$ cat src/rtl/mem_arbiter.sv
// Two-port (fetch/data) arbiter onto a single memory port with a data-side streak limit.
// Optional bus timeout: define MEM_ARB_TIMEOUT_EN to abort transactions after TIMEOUT_CYCLES.
module mem_arbiter #(
    parameter int TIMEOUT_CYCLES = 16,
    parameter int STREAK_MAX     = 2
) (
    input  logic        clk,
    input  logic        rst,
    input  logic        if_req,
    input  logic [31:0] if_addr,
    output logic        if_gnt,
    output logic        if_valid,
    output logic [31:0] if_rdata,
    input  logic        d_req,
    input  logic        d_we,
    input  logic [31:0] d_addr,
    input  logic [31:0] d_wdata,
    output logic        d_gnt,
    output logic        d_valid,
    output logic [31:0] d_rdata,
    output logic        mem_req,
    output logic        mem_we,
    output logic [31:0] mem_addr,
    output logic [31:0] mem_wdata,
    input  logic [31:0] mem_rdata,
    input  logic        mem_ack,
    output logic        busy,
    output logic        err
);

    typedef enum logic [1:0] {
        IDLE    = 2'd0,
        D_BUSY  = 2'd1,
        IF_BUSY = 2'd2
    } state_t;

    localparam int STREAK_W = (STREAK_MAX < 2) ? 1 : $clog2(STREAK_MAX + 1);
    localparam logic [STREAK_W-1:0] STREAK_TOP = STREAK_W'(STREAK_MAX);

    if (STREAK_MAX < 1) begin : g_bad_streak
        $error("mem_arbiter: STREAK_MAX must be at least 1");
    end
    if (TIMEOUT_CYCLES < 1) begin : g_bad_timeout
        $error("mem_arbiter: TIMEOUT_CYCLES must be at least 1");
    end

    state_t              state, state_nxt;
    logic [STREAK_W-1:0] d_streak, d_streak_nxt;

    logic        if_gnt_nxt, if_valid_nxt, d_gnt_nxt, d_valid_nxt;
    logic [31:0] if_rdata_nxt, d_rdata_nxt;
    logic        mem_req_nxt, mem_we_nxt, busy_nxt;
    logic [31:0] mem_addr_nxt, mem_wdata_nxt;

    logic streak_full, grant_d, grant_if;

    // Data wins unless it has already taken STREAK_MAX grants in a row over a waiting fetch.
    assign streak_full = (d_streak == STREAK_TOP);
    assign grant_d     = d_req && !(if_req && streak_full);
    assign grant_if    = if_req && !grant_d;

`ifdef MEM_ARB_TIMEOUT_EN
    localparam int TO_W = (TIMEOUT_CYCLES < 2) ? 1 : $clog2(TIMEOUT_CYCLES);
    localparam logic [TO_W-1:0] TO_LAST = TO_W'(TIMEOUT_CYCLES - 1);

    logic [TO_W-1:0] to_cnt, to_cnt_nxt;
    logic            expire, err_nxt, err_q;

    assign expire = (to_cnt == TO_LAST);
    assign err    = err_q;
`else
    assign err = 1'b0;
`endif

    always_comb begin
        state_nxt     = state;
        d_streak_nxt  = d_streak;
        if_gnt_nxt    = 1'b0;
        d_gnt_nxt     = 1'b0;
        if_valid_nxt  = 1'b0;
        d_valid_nxt   = 1'b0;
        if_rdata_nxt  = if_rdata;
        d_rdata_nxt   = d_rdata;
        mem_req_nxt   = mem_req;
        mem_we_nxt    = mem_we;
        mem_addr_nxt  = mem_addr;
        mem_wdata_nxt = mem_wdata;
        busy_nxt      = busy;
`ifdef MEM_ARB_TIMEOUT_EN
        to_cnt_nxt    = to_cnt;
        err_nxt       = 1'b0;
`endif

        case (state)
            IDLE: begin
                mem_req_nxt = 1'b0;
                busy_nxt    = 1'b0;
                if (grant_d) begin
                    state_nxt     = D_BUSY;
                    d_gnt_nxt     = 1'b1;
                    mem_req_nxt   = 1'b1;
                    busy_nxt      = 1'b1;
                    mem_we_nxt    = d_we;
                    mem_addr_nxt  = d_addr;
                    mem_wdata_nxt = d_wdata;
                    if (if_req) begin
                        if (!streak_full) begin
                            d_streak_nxt = d_streak + STREAK_W'(1);
                        end
                    end else begin
                        d_streak_nxt = '0;
                    end
`ifdef MEM_ARB_TIMEOUT_EN
                    to_cnt_nxt = '0;
`endif
                end else if (grant_if) begin
                    state_nxt     = IF_BUSY;
                    if_gnt_nxt    = 1'b1;
                    mem_req_nxt   = 1'b1;
                    busy_nxt      = 1'b1;
                    mem_we_nxt    = 1'b0;
                    mem_addr_nxt  = if_addr;
                    mem_wdata_nxt = '0;
                    d_streak_nxt  = '0;
`ifdef MEM_ARB_TIMEOUT_EN
                    to_cnt_nxt = '0;
`endif
                end
            end

            D_BUSY, IF_BUSY: begin
                if (mem_ack) begin
                    state_nxt   = IDLE;
                    mem_req_nxt = 1'b0;
                    busy_nxt    = 1'b0;
                    if (state == D_BUSY) begin
                        d_valid_nxt = 1'b1;
                        d_rdata_nxt = mem_rdata;
                    end else begin
                        if_valid_nxt = 1'b1;
                        if_rdata_nxt = mem_rdata;
                    end
                end
`ifdef MEM_ARB_TIMEOUT_EN
                // A late ack on the expiry edge still completes normally (checked first above).
                else if (expire) begin
                    state_nxt   = IDLE;
                    mem_req_nxt = 1'b0;
                    busy_nxt    = 1'b0;
                    err_nxt     = 1'b1;
                    if (state == D_BUSY) begin
                        d_valid_nxt = 1'b1;
                        d_rdata_nxt = '0;
                    end else begin
                        if_valid_nxt = 1'b1;
                        if_rdata_nxt = '0;
                    end
                end else begin
                    to_cnt_nxt = to_cnt + TO_W'(1);
                end
`endif
            end

            default: begin
                state_nxt   = IDLE;
                mem_req_nxt = 1'b0;
                busy_nxt    = 1'b0;
            end
        endcase
    end

    // Reset clears every output, including read data, so a dropped transaction leaves no trace.
    always_ff @(posedge clk) begin
        if (!rst) begin
            state     <= IDLE;
            d_streak  <= '0;
            if_gnt    <= 1'b0;
            d_gnt     <= 1'b0;
            if_valid  <= 1'b0;
            d_valid   <= 1'b0;
            if_rdata  <= '0;
            d_rdata   <= '0;
            mem_req   <= 1'b0;
            mem_we    <= 1'b0;
            mem_addr  <= '0;
            mem_wdata <= '0;
            busy      <= 1'b0;
`ifdef MEM_ARB_TIMEOUT_EN
            to_cnt    <= '0;
            err_q     <= 1'b0;
`endif
        end else begin
            state     <= state_nxt;
            d_streak  <= d_streak_nxt;
            if_gnt    <= if_gnt_nxt;
            d_gnt     <= d_gnt_nxt;
            if_valid  <= if_valid_nxt;
            d_valid   <= d_valid_nxt;
            if_rdata  <= if_rdata_nxt;
            d_rdata   <= d_rdata_nxt;
            mem_req   <= mem_req_nxt;
            mem_we    <= mem_we_nxt;
            mem_addr  <= mem_addr_nxt;
            mem_wdata <= mem_wdata_nxt;
            busy      <= busy_nxt;
`ifdef MEM_ARB_TIMEOUT_EN
            to_cnt    <= to_cnt_nxt;
            err_q     <= err_nxt;
`endif
        end
    end

endmodule

$ cat config.mk
export PLATFORM = ihp-sg13g2
export DESIGN_NAME = mem_arbiter
export DESIGN_NICKNAME = d
export VERILOG_FILES = /design/src/rtl/mem_arbiter.sv
export SDC_FILE = /design/constraint.sdc
export NUM_CORES = 1
export LEC_CHECK = 0
export BUFFER_PORTS_ARGS = -buffer_cell sg13g2_buf_2
export CORE_MARGIN = 25
export CORE_UTILIZATION = 40
export DETAILED_ROUTE_END_ITERATION = 10
export PLACE_DENSITY = 0.66
export SKIP_LAST_GASP = 1
export SLEW_MARGIN = 20
export SYNTH_ARGS = -nofsm -noshare
export SYNTH_HDL_FRONTEND = slang
export SYNTH_SLANG_ARGS = --single-unit
export TNS_END_PERCENT = 20
$ cat constraint.sdc
create_clock -name clk -period 2.1 [get_ports clk]
set_clock_uncertainty 0.05 [all_clocks]
set_input_delay 0.105 -clock clk [delete_from_list [all_inputs] [get_ports clk]]
set_output_delay 0.105 -clock clk [all_outputs]
set_load 0.01 [all_outputs]
; ---- Word-level counts from Yosys, hierarchy flattened
; Cells that the tools add are included.
[word_totals]
wordCells = 59
output_inout_bits = 136
ff_bits = 138
in_bits = 134
[op_classes]
eq_ne = 6
bitwise_logic = 3
n_reduce_logical = 16
addsub = 1
muxes = 21
[op_table]
columns = cell, count
row1 = 32-bit two-way mux, 4
row2 = 2-bit two-way mux, 7
row3 = 3-bit AND reduction, 4
row4 = 1-bit two-way mux, 8
row5 = "3-bit inequality test, second input constant", 2
row6 = 2-bit AND reduction, 3
row7 = "2-bit == test, second input constant", 2
row8 = 2-bit case mux with 2 select lines, 1
row9 = 1-bit logical AND, 3
row10 = 1-bit NOT, 3
row11 = 3-bit OR reduction, 1
row12 = "2-bit by 1-bit adder with 2-bit output, second input constant", 1
row13 = "2-bit by 1-bit == test with 1-bit output, second input constant", 1
row14 = 1-bit logical NOT, 2
row15 = 2-bit logical NOT, 1
row16 = "2-bit inequality test, second input constant", 1
row17 = 1-bit case mux with 2 select lines, 1
row18 = 2-bit nonzero test, 1
row19 = 2-bit OR reduction, 1

; ---- Longest topological paths before layout
; Gate-level depths: netlist (run 1).
[depth]
ltp_word = 9
ltp_mapped = 7
mapped_depth_nobuf = 3

; ---- Least setup slack after synthesis (run 1)
; OpenSTA, ideal clock, no wires.
[synth_path]
path_type = register to register
start = reg state[0]
end = reg if_rdata[10]
path_buffers = 3
slack_ps = 1175
setup_ps = 117
required_time_ps = 1933
path_stages_with_launch = 7
period_less_slack_ps = 925
arrival_time_ps = 758
path_cell_list = dfrbpq_1 > buf_4 > nand3b_1 > buf_4 > buf_8 > mux2_1 > and2_1
[synth_via]
elab_chain_len = 3
elab_cells_between_ends = 5
cone_classes = eq/ne: 2 / bitwise: 1 / reduce/logical: 2
[synth_lines]
columns = item, line_no
row1 = "start, declared", 47  ; state_t state, state_nxt;
row2 = "start signal, assigned", 193  ; state <= state_nxt;
row3 = 2-bit by 1-bit == test with 1-bit output or 2-bit == test (tied branches), "94, 136"
row4 = 2-bit OR reduction or 1-bit NOT (tied branches), n/a
row5 = 3-bit AND reduction (no source line) *, n/a
row6 = "end signal, assigned", 199  ; if_rdata <= if_rdata_nxt;
row7 = "end, declared", 13  ; output logic [31:0] if_rdata,
; Mark *: on every way between the ends. The rest lies on a longest branch, timed or not.
; A chain may end at the register's enable or synchronous reset.

; ---- Final worst setup path (run 1)
[layout_path]
start = reg state[1]
end = reg mem_wdata[3]
[layout_via]
elab_chain_len = 2
[layout_lines]
columns = item, line_no
row1 = 2-bit logical NOT, 94  ; case (state)
row2 = 2-bit AND reduction (no source line), n/a
row3 = "end signal, assigned", 204  ; mem_wdata <= mem_wdata_nxt;
row4 = "end, declared", 24  ; output logic [31:0] mem_wdata,
; No other way between the ends.

==> results of run 1 <==
==> routing by layer <==
metal   track usage, %  vias up
Metal1               -     3491
Metal5               0        -
Metal3           13.41       98
Metal4          0.3372        0
Metal2           21.58     3016
==> state kept, by name (all words and copies together), names as in the netlist, 2 cells and up <==
signal / count
d_rdata: 32
mem_addr: 32
d_streak: 2
if_rdata: 32
mem_wdata: 32
state: 2
==> per-stage QoR <==
| stage | hold WS (ns) | setup WS (ns) | cell area, µm² | total power, mW |
|---|---|---|---|---|
| floorplan | 0.1664 | 1.175 | 13860 | 4.216 |
| global placement | 0.2339 | 0.6532 | 15940 | 4.465 |
| detailed placement | 0.2370 | 0.6106 | 15940 | 4.470 |
| CTS | 0.003098 | 0.5190 | 19140 | 7.837 |
| global route | 0.01566 | 0.4067 | 19140 | 8.060 |
| finish | 0.01072 | 0.5014 | 19140 | 7.795 |
==> power groups by stage <==
| stage | Sequential, mW | Combinational [mW] | Clock, mW |
|---|---|---|---|
| after floorplan | 3.84 | 0.380 | 0 |
| after global placement | 3.82 | 0.649 | 0 |
| after detailed placement | 3.82 | 0.650 | 0 |
| after CTS | 3.79 | 0.770 | 3.27 |
| after global routing | 3.80 | 0.850 | 3.41 |
| final | 3.79 | 0.775 | 3.23 |
==> cells in the final DEF, fill, tap and decap left out, drive strengths merged, types with 38 or more instances in the layout <==
| master | netlist | layout |
|---|---|---|
| a21oi | 38 | 38 |
| a221oi | 64 | 64 |
| and2 | 96 | 96 |
| buf | 77 | 415 |
| dfrbpq | 138 | 138 |
| dlygate4sd3 | 0 | 100 |
| inv | 67 | 77 |
| mux2 | 64 | 64 |
| tiehi | 1 | 138 |
==> worst max-delay path by stage <==
stage / startpoint / endpoint / slack [ns] / cells after the start
floorplan: state[0]$_SDFFE_PN0P_ / if_rdata[10]$_SDFFE_PN0P_ / 1.17 / 6
global placement: state[0]$_SDFFE_PN0P_ / d_rdata[11]$_SDFFE_PN0P_ / 0.65 / 4
detailed placement: if_req / mem_addr[9]$_SDFFE_PN0P_ / 0.61 / 7
CTS: state[1]$_SDFFE_PN0P_ / mem_wdata[3]$_SDFFE_PN0P_ / 0.52 / 6
global route: state[1]$_SDFFE_PN0P_ / mem_wdata[3]$_SDFFE_PN0P_ / 0.41 / 6
finish: state[1]$_SDFFE_PN0P_ / mem_wdata[3]$_SDFFE_PN0P_ / 0.50 / 6
==> cell type report <==
| type | instances | area share (%) |
|---|---|---|
| clock buffer | 49 | 7.860 |
| clock inverter | 10 | 0.2844 |
| sequential | 138 | 35.33 |
| inverter | 67 | 1.915 |
| tie | 139 | 5.272 |
| timing repair buffer | 466 | 25.04 |
| multi-input combinational | 387 | 24.30 |
==> cell families after synthesis <==
family / share of synthesized area (%)
xor gates and xnor gates: 0.1128
DFF: 52.54
buffers and inverters: 11.21
and+or+nand+nor: 11.38
muxes: 9.024
other: 0.1128
AOI/OAI and AO/OA: 15.62
==> worst reg2reg max path, stage by stage, from the launching register on <==
cell	delay [ns]
dfrbpq_1	0.26
or2_1	0.22
buf_1	0.23
buf_1	0.17
o21ai_1	0.10
a21oi_1	0.08
dlygate4sd3_1	0.37
==> what timing repair did <==
action	CTS	global route
hold endpoints to repair	135	0
hold buffers	100	0
setup buffers	0	0
==> summary.txt, run 1 <==
tap cells -> 0
initial antenna violation count -> 0
Relative slew margins -> 80.69%
Metal2 Routed Length -> 18820 µm
max-cap viol count -> 0
Leak -> 935.5 nW
Clk pwr share -> 41.4%
Logic pwr share -> 9.9%
Seq pwr share -> 48.7%
Post-route DRC -> 0
Cells after Synth -> 671
Avg Cell Area, Syn -> 19.18 µm²
final worst-path cycle share -> 76.12%
final RePlAce weighted congestion -> 0.5982
die height -> 229.4 µm
post-layout min period -> 1.599 ns
RR Endpoint -> mem_wdata[3]$_SDFFE_PN0P_
clock root buffer -> buf_8
post-synth top area share -> 52.54%
CTS tree -> built
Setup CP Type -> register to register
status -> complete, but fails checks
largest area contributor in the netlist -> dfrbpq_1
FF+latch area -> 6760 µm²
Post-DRT Antenna Nets -> 0
critical-path cell list -> or2_1, buf_1, buf_1, o21ai_1, a21oi_1, dlygate4sd3_1
CP Capture Type -> register
vias per cell -> 5.259
share of layout cells above drive strength 1 -> 25.96%
delay-heaviest family, CP -> buffers and inverters
post-detail-place hpwl -> 26690 µm
Seq/Total Area, Yosys -> 52.54%
clk slew on worst S/H paths -> 0.02 ns
FF-to-FF path depth -> 6
drt first pass iters -> 4
Critical Path Max Stage Delay -> 0.37 ns
Slew @ Worst Pin -> 0.4841 ns
Yosys reg bits -> 138
Worst-Skew Late Latency -> 0.36 ns
Fill cells -> 1644
Critical Path Fanout Max -> 8
fmax -> 625.6 MHz
Synthesis Warnings -> 1
setup_tns -> 0 ns
via count -> 6605
Post-synth top flop -> dfrbpq_1
failing checks -> fanout limit
Net Sw Power -> 1.383 mW
Post-Route WL -> 34530 µm
Max VDD drop -> 0.005263 V
Sw Ratio -> 17.74%
total placed cells including tap cells -> 1097
CP bufs+invs -> 3
worst hold stages -> 3
clock tree sinks -> 138
vias in the first global route -> 7098
count leader, synth -> dfrbpq_1
hold path endpoint -> mem_we$_SDFFE_PN0P_
dominant cells by area after synthesis -> dfrbpq_1 (53%), mux2_1 (9.0%), a221oi_1 (7.2%)
largest net degree at the start of global routing -> 17
unrepaired setup endpoints after global routing -> no
worst hold path type -> input pin to register
Unique masters post-synth -> 28
Top cell by count, worst path -> buf_1
port bufs -> 268
worst r2r src -> state[1]$_SDFFE_PN0P_
Multi-input gate area -> 4650 µm²
highest metal used -> Metal4
IO Pins -> 270
Initial Util -> 40.56%
final cell count without fillers -> 1256
Final Core Density -> 60.32%
die area -> 52610 µm²
Worst EP arrival -> 1.79 ns
Starting DRT DRC Count -> 385
Post-synth top cells -> dfrbpq_1 (138), and2_1 (96), inv_1 (66)
post-synthesis cell area -> 12870 µm²
GRT overflow -> 0
CTS H-tree depth -> 5
core outline area -> 31720 µm²
Resize count post-CTS -> 0
# rows -> 47
first-pass GRT wire length -> 50820 µm
final slew viol count -> 0
Metal3 routed WL -> 15010 µm
Reg2Reg Setup Slack -> 0.50 ns
Final #Nets -> 1382
CTS buffer count -> 49
min-delay src -> rst
maximum clock path buffer count -> 3
GRT Util Overall -> 8.610%
setup violators final -> 0
slowest CP cell -> dlygate4sd3_1
Required @ worst endpoint -> 2.30 ns
Final Hold Viols -> 0
Int Pwr -> 6.412 mW
routed wl Metal4 -> 698 µm
pwr/cell area -> 407.3 nW/µm²
DIE WIDTH -> 229.4 µm
DR WL/cell -> 27.49 µm
diodes inserted -> 0
area delta synth->final -> 48.72%
startpoint types -> register
max-fanout violation count -> 1
Note: power is estimated with default switching activity, not from simulation.
==> run 2, diff against run 1 <==
--- a/config.mk
+++ b/config.mk
@@ -5,11 +5,12 @@
 export SDC_FILE = /design/constraint.sdc
 export NUM_CORES = 1
 export LEC_CHECK = 0
+export ABC_AREA = 1
 export BUFFER_PORTS_ARGS = -buffer_cell sg13g2_buf_2
 export CORE_MARGIN = 25
 export CORE_UTILIZATION = 40
 export DETAILED_ROUTE_END_ITERATION = 10
-export PLACE_DENSITY = 0.66
+export PLACE_DENSITY = 0.67
 export SKIP_LAST_GASP = 1
 export SLEW_MARGIN = 20
 export SYNTH_ARGS = -nofsm -noshare
==> constraint.sdc (replaced) <==
create_clock -name clk -period 1.7 [get_ports clk]
set_clock_uncertainty 0.05 [all_clocks]
set_input_delay 0.085 -clock clk [delete_from_list [all_inputs] [get_ports clk]]
set_output_delay 0.085 -clock clk [all_outputs]
set_load 0.01 [all_outputs]
==> run 2 against run 1 <==
Effect of this change:
- the flow still finishes with violations (fanout limit)
- cell area down 0.22%
- core utilization up 4.8 points
- clock power up 24%
- synthesized cell count up 7.6%
- global-route usage up 0.66 points
- critical endpoint is now mem_addr[22]$_SDFFE_PN0P_
==> summary.txt, run 2 <==
status -> complete, but fails checks
failing checks -> fanout limit
count leader, synth -> dfrbpq_1
Worst EP arrival -> 1.86 ns (+0.07 ns)
diodes inserted -> 0 (unchanged)
startpoint types -> input pin
clk slew on worst S/H paths -> 0.03 ns (about the same)
unrepaired setup endpoints after global routing -> yes
fmax -> 602.4 MHz
Setup CP Type -> input pin to register
# rows -> 45 (-4.3%)
WHS -> 0.2227 ns (+0.2120 ns)
CTS buffer count -> 49 (unchanged)
most common cell after layout, fill and taps aside -> buf_2
GRT overflow -> 0 (unchanged)
initial antenna violation count -> 0 (unchanged)
setup violators final -> 0 (unchanged)
DP Worst Slack -> 0.3278 ns (-0.2828 ns)
Cells after Synth -> 722 (+7.6%)
Post-synth top flop -> dfrbpq_1
Avg Cell Area, Syn -> 16.57 µm² (-14%)
post-detail-place hpwl -> 25710 µm (-3.7%)
final slew viol count -> 0 (unchanged)
final worst-path cycle share -> 97.65%
port bufs -> 268 (unchanged)
CP bufs+invs -> 7 (+4)
core outline area -> 29310 µm² (-7.6%)
Initial Util -> 40.82% (+0.25 points)
Worst-Skew Late Latency -> 0.37 ns (about the same)
area delta synth->final -> 59.60%
CTS tree -> built
Setup WS post-layout -> 0.04003 ns (-0.4614 ns)
Post-DRT Antenna Nets -> 0 (unchanged)
largest net degree at the start of global routing -> 17 (unchanged)
Post-synth top cells -> dfrbpq_1 (138), a21oi_1 (134), o21ai_1 (99)
mux share of post-synthesis cell area -> 0% (-9.0 points)
max-cap viol count -> 0 (unchanged)
Leak -> 805.0 nW (-14%)
routed wl Metal4 -> 942 µm (+35%)
Fill cells -> 1429 (-13%)
Final #Nets -> 1485 (+7.5%)
Starting DRT DRC Count -> 354 (-8.1%)
IO Pins -> 270 (unchanged)
worst hold path type -> input pin to register
setup_tns -> 0 ns (unchanged)
Required @ worst endpoint -> 1.90 ns (-0.40 ns)
CP Capture Type -> register
Unique masters post-synth -> 23 (-18%)
post-layout min period -> 1.660 ns
post-synth top area share -> 56.51% (+4.0 points)
Post-route DRC -> 0 (unchanged)
Final Hold Viols -> 0 (unchanged)
vias per cell -> 5.004 (-4.9%)
max-fanout violation count -> 1 (unchanged)
Slew @ Worst Pin -> 0.4153 ns (-0.06887 ns)
Overall Power -> 10.26 mW (+32%)
XOR/XNOR share of the synthesized area -> 0.1213% (+0.0085 points)
largest area contributor in the netlist -> dfrbpq_1
DR WL/cell -> 25.50 µm (-7.3%)
Post-Route WL -> 34650 µm (+0.34%)
Finished Cell Area -> 19090 µm² (-0.22%)
vias in the first global route -> 7116 (+0.25%)
first-pass GRT wire length -> 51240 µm (+0.84%)
Seq/Total Area, Yosys -> 56.51% (+4.0 points)
tap cells -> 0 (unchanged)
Metal3 routed WL -> 14810 µm (-1.4%)
main combinational cell family by area after synthesis -> compound AO/OA/AOI/OAI gates
die area -> 49700 µm² (-5.5%)
compound-gate portion of the synthesized area -> 17.67% (+2.0 points)
commonest non-fill, non-tap cells in the layout -> buf_2 (280), dfrbpq_1 (138), tiehi (138)
final cell count without fillers -> 1359 (+8.2%)
drt first pass iters -> 6 (+2)
DIE WIDTH -> 222.9 µm (-2.8%)
Relative slew margins -> 83.44% (+2.7 points)
CTS H-tree depth -> 5 (unchanged)
Final Core Density -> 65.14% (+4.8 points)
final RePlAce weighted congestion -> 0.5786 (-3.3%)
total placed cells including tap cells -> 1161 (+5.8%)
Critical Path Max Stage Delay -> 0.38 ns (about the same)
Metal2 Routed Length -> 18900 µm (+0.41%)
maximum clock path buffer count -> 3 (unchanged)
Post-DP Area -> 15260 µm² (-4.3%)
dominant cells by area after synthesis -> dfrbpq_1 (57%), a21oi_1 (10%), o21ai_1 (7.5%)
share of layout cells above drive strength 1 -> 24.94% (-1.0 points)
Simple-Gate Fraction of Synth Area -> 14.80% (+3.4 points)
Max VDD drop -> 0.007686 V (+46%)
clock root buffer -> buf_8
clock tree sinks -> 138 (unchanged)
Yosys reg bits -> 138 (unchanged)
Top cell by count, worst path -> buf_1
pwr/cell area -> 537.3 nW/µm² (+32%)
Critical Path Fanout Max -> 8 (unchanged)
die height -> 222.9 µm (-2.8%)
GRT Util Overall -> 9.272% (+0.66 points)
delay-heaviest family, CP -> buffers and inverters
critical-path cell list -> dlygate4sd3_1, buf_2, buf_1, buf_1, buf_1, buf_2, nand3_1, nor2b_1, dlygate4sd3_1, nor2b_1
slowest CP cell -> dlygate4sd3_1
Synthesis Warnings -> 1 (unchanged)
post-synthesis cell area -> 11960 µm² (-7.0%)
via count -> 6800 (+3.0%)
==> run 2: changes by cell type after synthesis, moves of 64 or more <==
cell	before	now
a221oi_1	64	0
a21oi_1	38	134
mux2_1	64	0
and2_1	96	2
nand2_1	1	70
o21ai_1	35	99
==> run 2: area by class of cell <==
type / instances / area (µm²) / share of cell area [%]
sequential: 138 / 6760 / 35.40
timing repair buffer: 502 / 5460 / 28.59
multi-input combinational: 448 / 3899 / 20.42
clock buffer: 49 / 1504 / 7.877
tie: 139 / 1009 / 5.283
inverter: 73 / 408.2 / 2.138
clock inverter: 10 / 54.43 / 0.2851
==> run 2: per-layer routing <==
layer	GRT usage [%]	share of wire (%)	vias up
Metal1	-	-	3602
Metal5	0	0	-
Metal3	14.05	43	155
Metal4	0.1789	2.7	0
Metal2	23.95	55	3043
==> run 2: final timing paths <==
path / to / depth (start not counted) / slack (ns) / start
setup / recovery: mem_addr[22]$_SDFFE_PN0P_ / 10 / 0.04 / d_req
hold / removal: d_rdata[24]$_SDFFE_PN0P_ / 4 / 0.22 / mem_rdata[24]
setup reg to reg: mem_addr[22]$_SDFFE_PN0P_ / 10 / 0.11 / state[1]$_SDFFE_PN0P_
hold reg to reg: d_rdata[3]$_SDFFE_PN0P_ / 2 / 0.28 / d_rdata[3]$_SDFFE_PN0P_
==> run 2: what timing repair did <==
item / 4_1_cts / 5_1_grt
gates resized for setup: 0 / 7
hold buffers: 137 / 0
hold endpoints to repair: 135 / 0
endpoints found under the setup margin: 0 / 18
setup buffers: 0 / 2
==> run 2: cell families after synthesis <==
family / count (synthesis)
AO/OA/AOI/OAI: 233
flip-flops: 138
buffers and inverters: 134
other: 2
XOR/XNOR: 1
AND/OR/NAND/NOR: 214
==> run 2: worst reg2reg max path, delay by kind of cell (launching register included) <==
| kind | cells | stage delay [ns] |
|---|---|---|
| DFF | 1 | 0.22 |
| and+or+nand+nor | 4 | 0.27 |
| AOI/OAI and AO/OA | 1 | 0.12 |
| buffers and inverters | 5 | 0.81 |
==> run 2: power breakdown <==
group	switching [mW]	internal (mW)
clock	1.19	2.80
combinational	0.664	0.712
sequential	0.106	4.78
total	1.96	8.30
==> run 3, diff against run 2 <==
--- a/config.mk
+++ b/config.mk
@@ -7,10 +7,12 @@
 export LEC_CHECK = 0
 export ABC_AREA = 1
 export BUFFER_PORTS_ARGS = -buffer_cell sg13g2_buf_2
+export CELL_PAD_IN_SITES_DETAIL_PLACEMENT = 0
+export CELL_PAD_IN_SITES_GLOBAL_PLACEMENT = 1
 export CORE_MARGIN = 25
-export CORE_UTILIZATION = 40
+export CORE_UTILIZATION = 39
 export DETAILED_ROUTE_END_ITERATION = 10
-export PLACE_DENSITY = 0.67
+export PLACE_DENSITY_LB_ADDON = 0.1
 export SKIP_LAST_GASP = 1
 export SLEW_MARGIN = 20
 export SYNTH_ARGS = -nofsm -noshare
==> run 3 against run 2 <==
Effect of this change:
- critical path depth shrank 1
- die area increased by 2.0%
- power down 0.35%
- critical path type is now register to register
- global-route usage down 0.45 points
- clock power about the same
- the flow still finishes with violations (fanout limit)
- clock-buffer cell count is the same
- critical endpoint unchanged
==> summary.txt, run 3 (synthesis gave the netlist of run 2 again) <==
Final Hold Viols -> 0 (unchanged)
final worst-path cycle share -> 93.92% (-3.7 points)
setup_tns -> 0 ns (unchanged)
Critical Path Fanout Max -> 7 (-1)
Initial Util -> 40.37% (-0.45 points)
clk slew on worst S/H paths -> 0.02 ns (about the same)
clock root buffer -> buf_8
final slew viol count -> 0 (unchanged)
FF+latch area -> 6760 µm² (unchanged)
DR WL/cell -> 25.12 µm (-1.5%)
GRT overflow -> 0 (unchanged)
Setup CP Type -> register to register
Logic pwr share -> 13.3% (about the same)
CTS buffer count -> 49 (unchanged)
failing checks -> fanout limit
Post-DP Area -> 15280 µm² (+0.14%)
pwr/cell area -> 538.1 nW/µm² (+0.15%)
CP Capture Type -> register
FF-to-FF path depth -> 9 (-1)
worst hold path type -> input pin to register
final cell count without fillers -> 1350 (-0.66%)
post-layout min period -> 1.597 ns (-0.06341 ns)
initial antenna violation count -> 0 (unchanged)
CTS H-tree depth -> 5 (unchanged)
worst hold stages -> 4 (unchanged)
Final #Nets -> 1476 (-0.61%)
Slew @ Worst Pin -> 0.4477 ns (+0.03247 ns)
Relative slew margins -> 82.14% (-1.3 points)
tap cells -> 0 (unchanged)
Finished Cell Area -> 19000 µm² (-0.49%)
fmax -> 626.3 MHz (+4.0%)
Leak -> 813.3 nW (+1.0%)
Net Sw Power -> 1.944 mW (-0.98%)
Post-route DRC -> 0 (unchanged)
Post-Route WL -> 33910 µm (-2.1%)
DP Worst Slack -> 0.3546 ns (+0.02685 ns)
drt first pass iters -> 4 (-2)
Clk pwr share -> 39.0% (about the same)
most common cell after layout, fill and taps aside -> buf_2
Metal2 Routed Length -> 17270 µm (-8.7%)
first-pass GRT wire length -> 50620 µm (-1.2%)
Sw Ratio -> 19.02% (-0.12 points)
Metal3 routed WL -> 16060 µm (+8.5%)
status -> complete, but fails checks
min-delay src -> d_req
startpoint types -> register
Overall Power -> 10.22 mW (-0.35%)
share of layout cells above drive strength 1 -> 24.96% (about the same)
max-cap viol count -> 0 (unchanged)
Post-DRT Antenna Nets -> 0 (unchanged)
Multi-input gate area -> 3899 µm² (unchanged)
post-detail-place hpwl -> 26180 µm (+1.9%)
port bufs -> 268 (unchanged)
hold path endpoint -> d_streak[0]$_SDFFE_PN0P_
Required @ worst endpoint -> 1.90 ns (about the same)
total placed cells including tap cells -> 1158 (-0.26%)
core outline area -> 29640 µm² (+1.1%)
Reg2Reg Setup Slack -> 0.10 ns (about the same)
die height -> 225.2 µm (+0.99%)
Worst EP arrival -> 1.80 ns (-0.06 ns)
Setup WS post-layout -> 0.1034 ns (+0.06341 ns)
area delta synth->final -> 58.81%
largest net degree at the start of global routing -> 17 (unchanged)
clock tree sinks -> 138 (unchanged)
Int Pwr -> 8.279 mW (-0.20%)
vias per cell -> 4.847 (-3.1%)
Seq pwr share -> 47.8% (+0.2 points)
Max VDD drop -> 0.007464 V (-2.9%)
RR Endpoint -> mem_addr[22]$_SDFFE_PN0P_
Starting DRT DRC Count -> 273 (-23%)
max-fanout violation count -> 1 (unchanged)
GRT Util Overall -> 8.819% (-0.45 points)
diodes inserted -> 0 (unchanged)
vias in the first global route -> 7093 (-0.32%)
CTS tree -> built
# rows -> 45 (unchanged)
unrepaired setup endpoints after global routing -> yes
IO Pins -> 270 (unchanged)
routed wl Metal4 -> 586 µm (-38%)
Fill cells -> 1571 (+9.9%)
final RePlAce weighted congestion -> 0.6000 (+3.7%)
worst r2r src -> state[1]$_SDFFE_PN0P_
commonest non-fill, non-tap cells in the layout -> buf_2 (276), dfrbpq_1 (138), tiehi (138)
DIE WIDTH -> 225.2 µm (+0.99%)
die area -> 50690 µm² (+2.0%)
maximum clock path buffer count -> 3 (unchanged)
via count -> 6544 (-3.8%)
setup violators final -> 0 (unchanged)
Worst-Skew Late Latency -> 0.36 ns (about the same)
[run 3: cell count changes in the layout (fill, tap and decap cells not counted), sizes merged]
cell,before,now
buf,414,410
dlygate4sd3,137,132
[run 3: worst max path at each step]
stage | start | endpoint | slack [ns] | cells past startpoint
after floorplan | state[1]$_SDFFE_PN0P_ | mem_wdata[10]$_SDFFE_PN0P_ | 0.76 | 8
after global placement | state[1]$_SDFFE_PN0P_ | if_rdata[28]$_SDFFE_PN0P_ | 0.41 | 6
after detailed placement | state[1]$_SDFFE_PN0P_ | mem_wdata[23]$_SDFFE_PN0P_ | 0.35 | 7
after CTS | state[1]$_SDFFE_PN0P_ | mem_addr[15]$_SDFFE_PN0P_ | 0.03 | 9
after global routing | state[1]$_SDFFE_PN0P_ | mem_addr[30]$_SDFFE_PN0P_ | -0.01 | 9
final | state[1]$_SDFFE_PN0P_ | mem_addr[22]$_SDFFE_PN0P_ | 0.10 | 9
[run 3: cell type report]
cell class / instances / area share (%)
clock buffers: 49 / 7.916
clock inverters: 10 / 0.2865
inverters: 73 / 2.149
multi-input cells: 448 / 20.52
flip-flops and latches: 138 / 35.58
tie cells: 139 / 5.309
repair buffers: 493 / 28.24
[run 3: metal layers]
metal / vias to the layer above / GRT usage, % / share of wire, %
Metal5: - / 0 / 0
Metal4: 0 / 0 / 1.7
Metal1: 3572 / - / -
Metal3: 60 / 14.85 / 47
Metal2: 2912 / 21.04 / 51
[run 3: worst max-delay path: stages, from the launching register on]
cell and delay (ns):
dfrbpq_1 0.23, nor2_2 0.11, o21ai_1 0.15, inv_4 0.07
buf_1 0.13, buf_1 0.18, nand2_1 0.09, nor2b_1 0.06
dlygate4sd3_1 0.38, nor2b_1 0.04
[run 3: per-stage QoR]
| step | hold WS [ns] | util (%) |
|---|---|---|
| floorplan | 0.1347 | - |
| global placement | 0.2211 | 51.55 |
| detailed placement | 0.2227 | 51.55 |
| CTS | 0.02817 | 64.08 |
| global route | 0.03973 | 64.11 |
| finish | 0.04166 | 64.11 |
[run 3: repair_timing]
item,4_1_cts,5_1_grt
hold buffers,132,0
setup buffers,0,1
endpoints found under the setup margin,0,14
resized for setup,0,1
endpoints found under the hold margin,135,0
[run 3: power by group through the flow]
stage / registers [mW] / logic [mW] / clock network (mW)
after floorplan: 4.95 / 0.614 / 0
after global placement: 4.91 / 1.09 / 0
after detailed placement: 4.92 / 1.09 / 0
after CTS: 4.88 / 1.35 / 4.03
after global routing: 4.90 / 1.50 / 4.20
final: 4.88 / 1.36 / 3.98
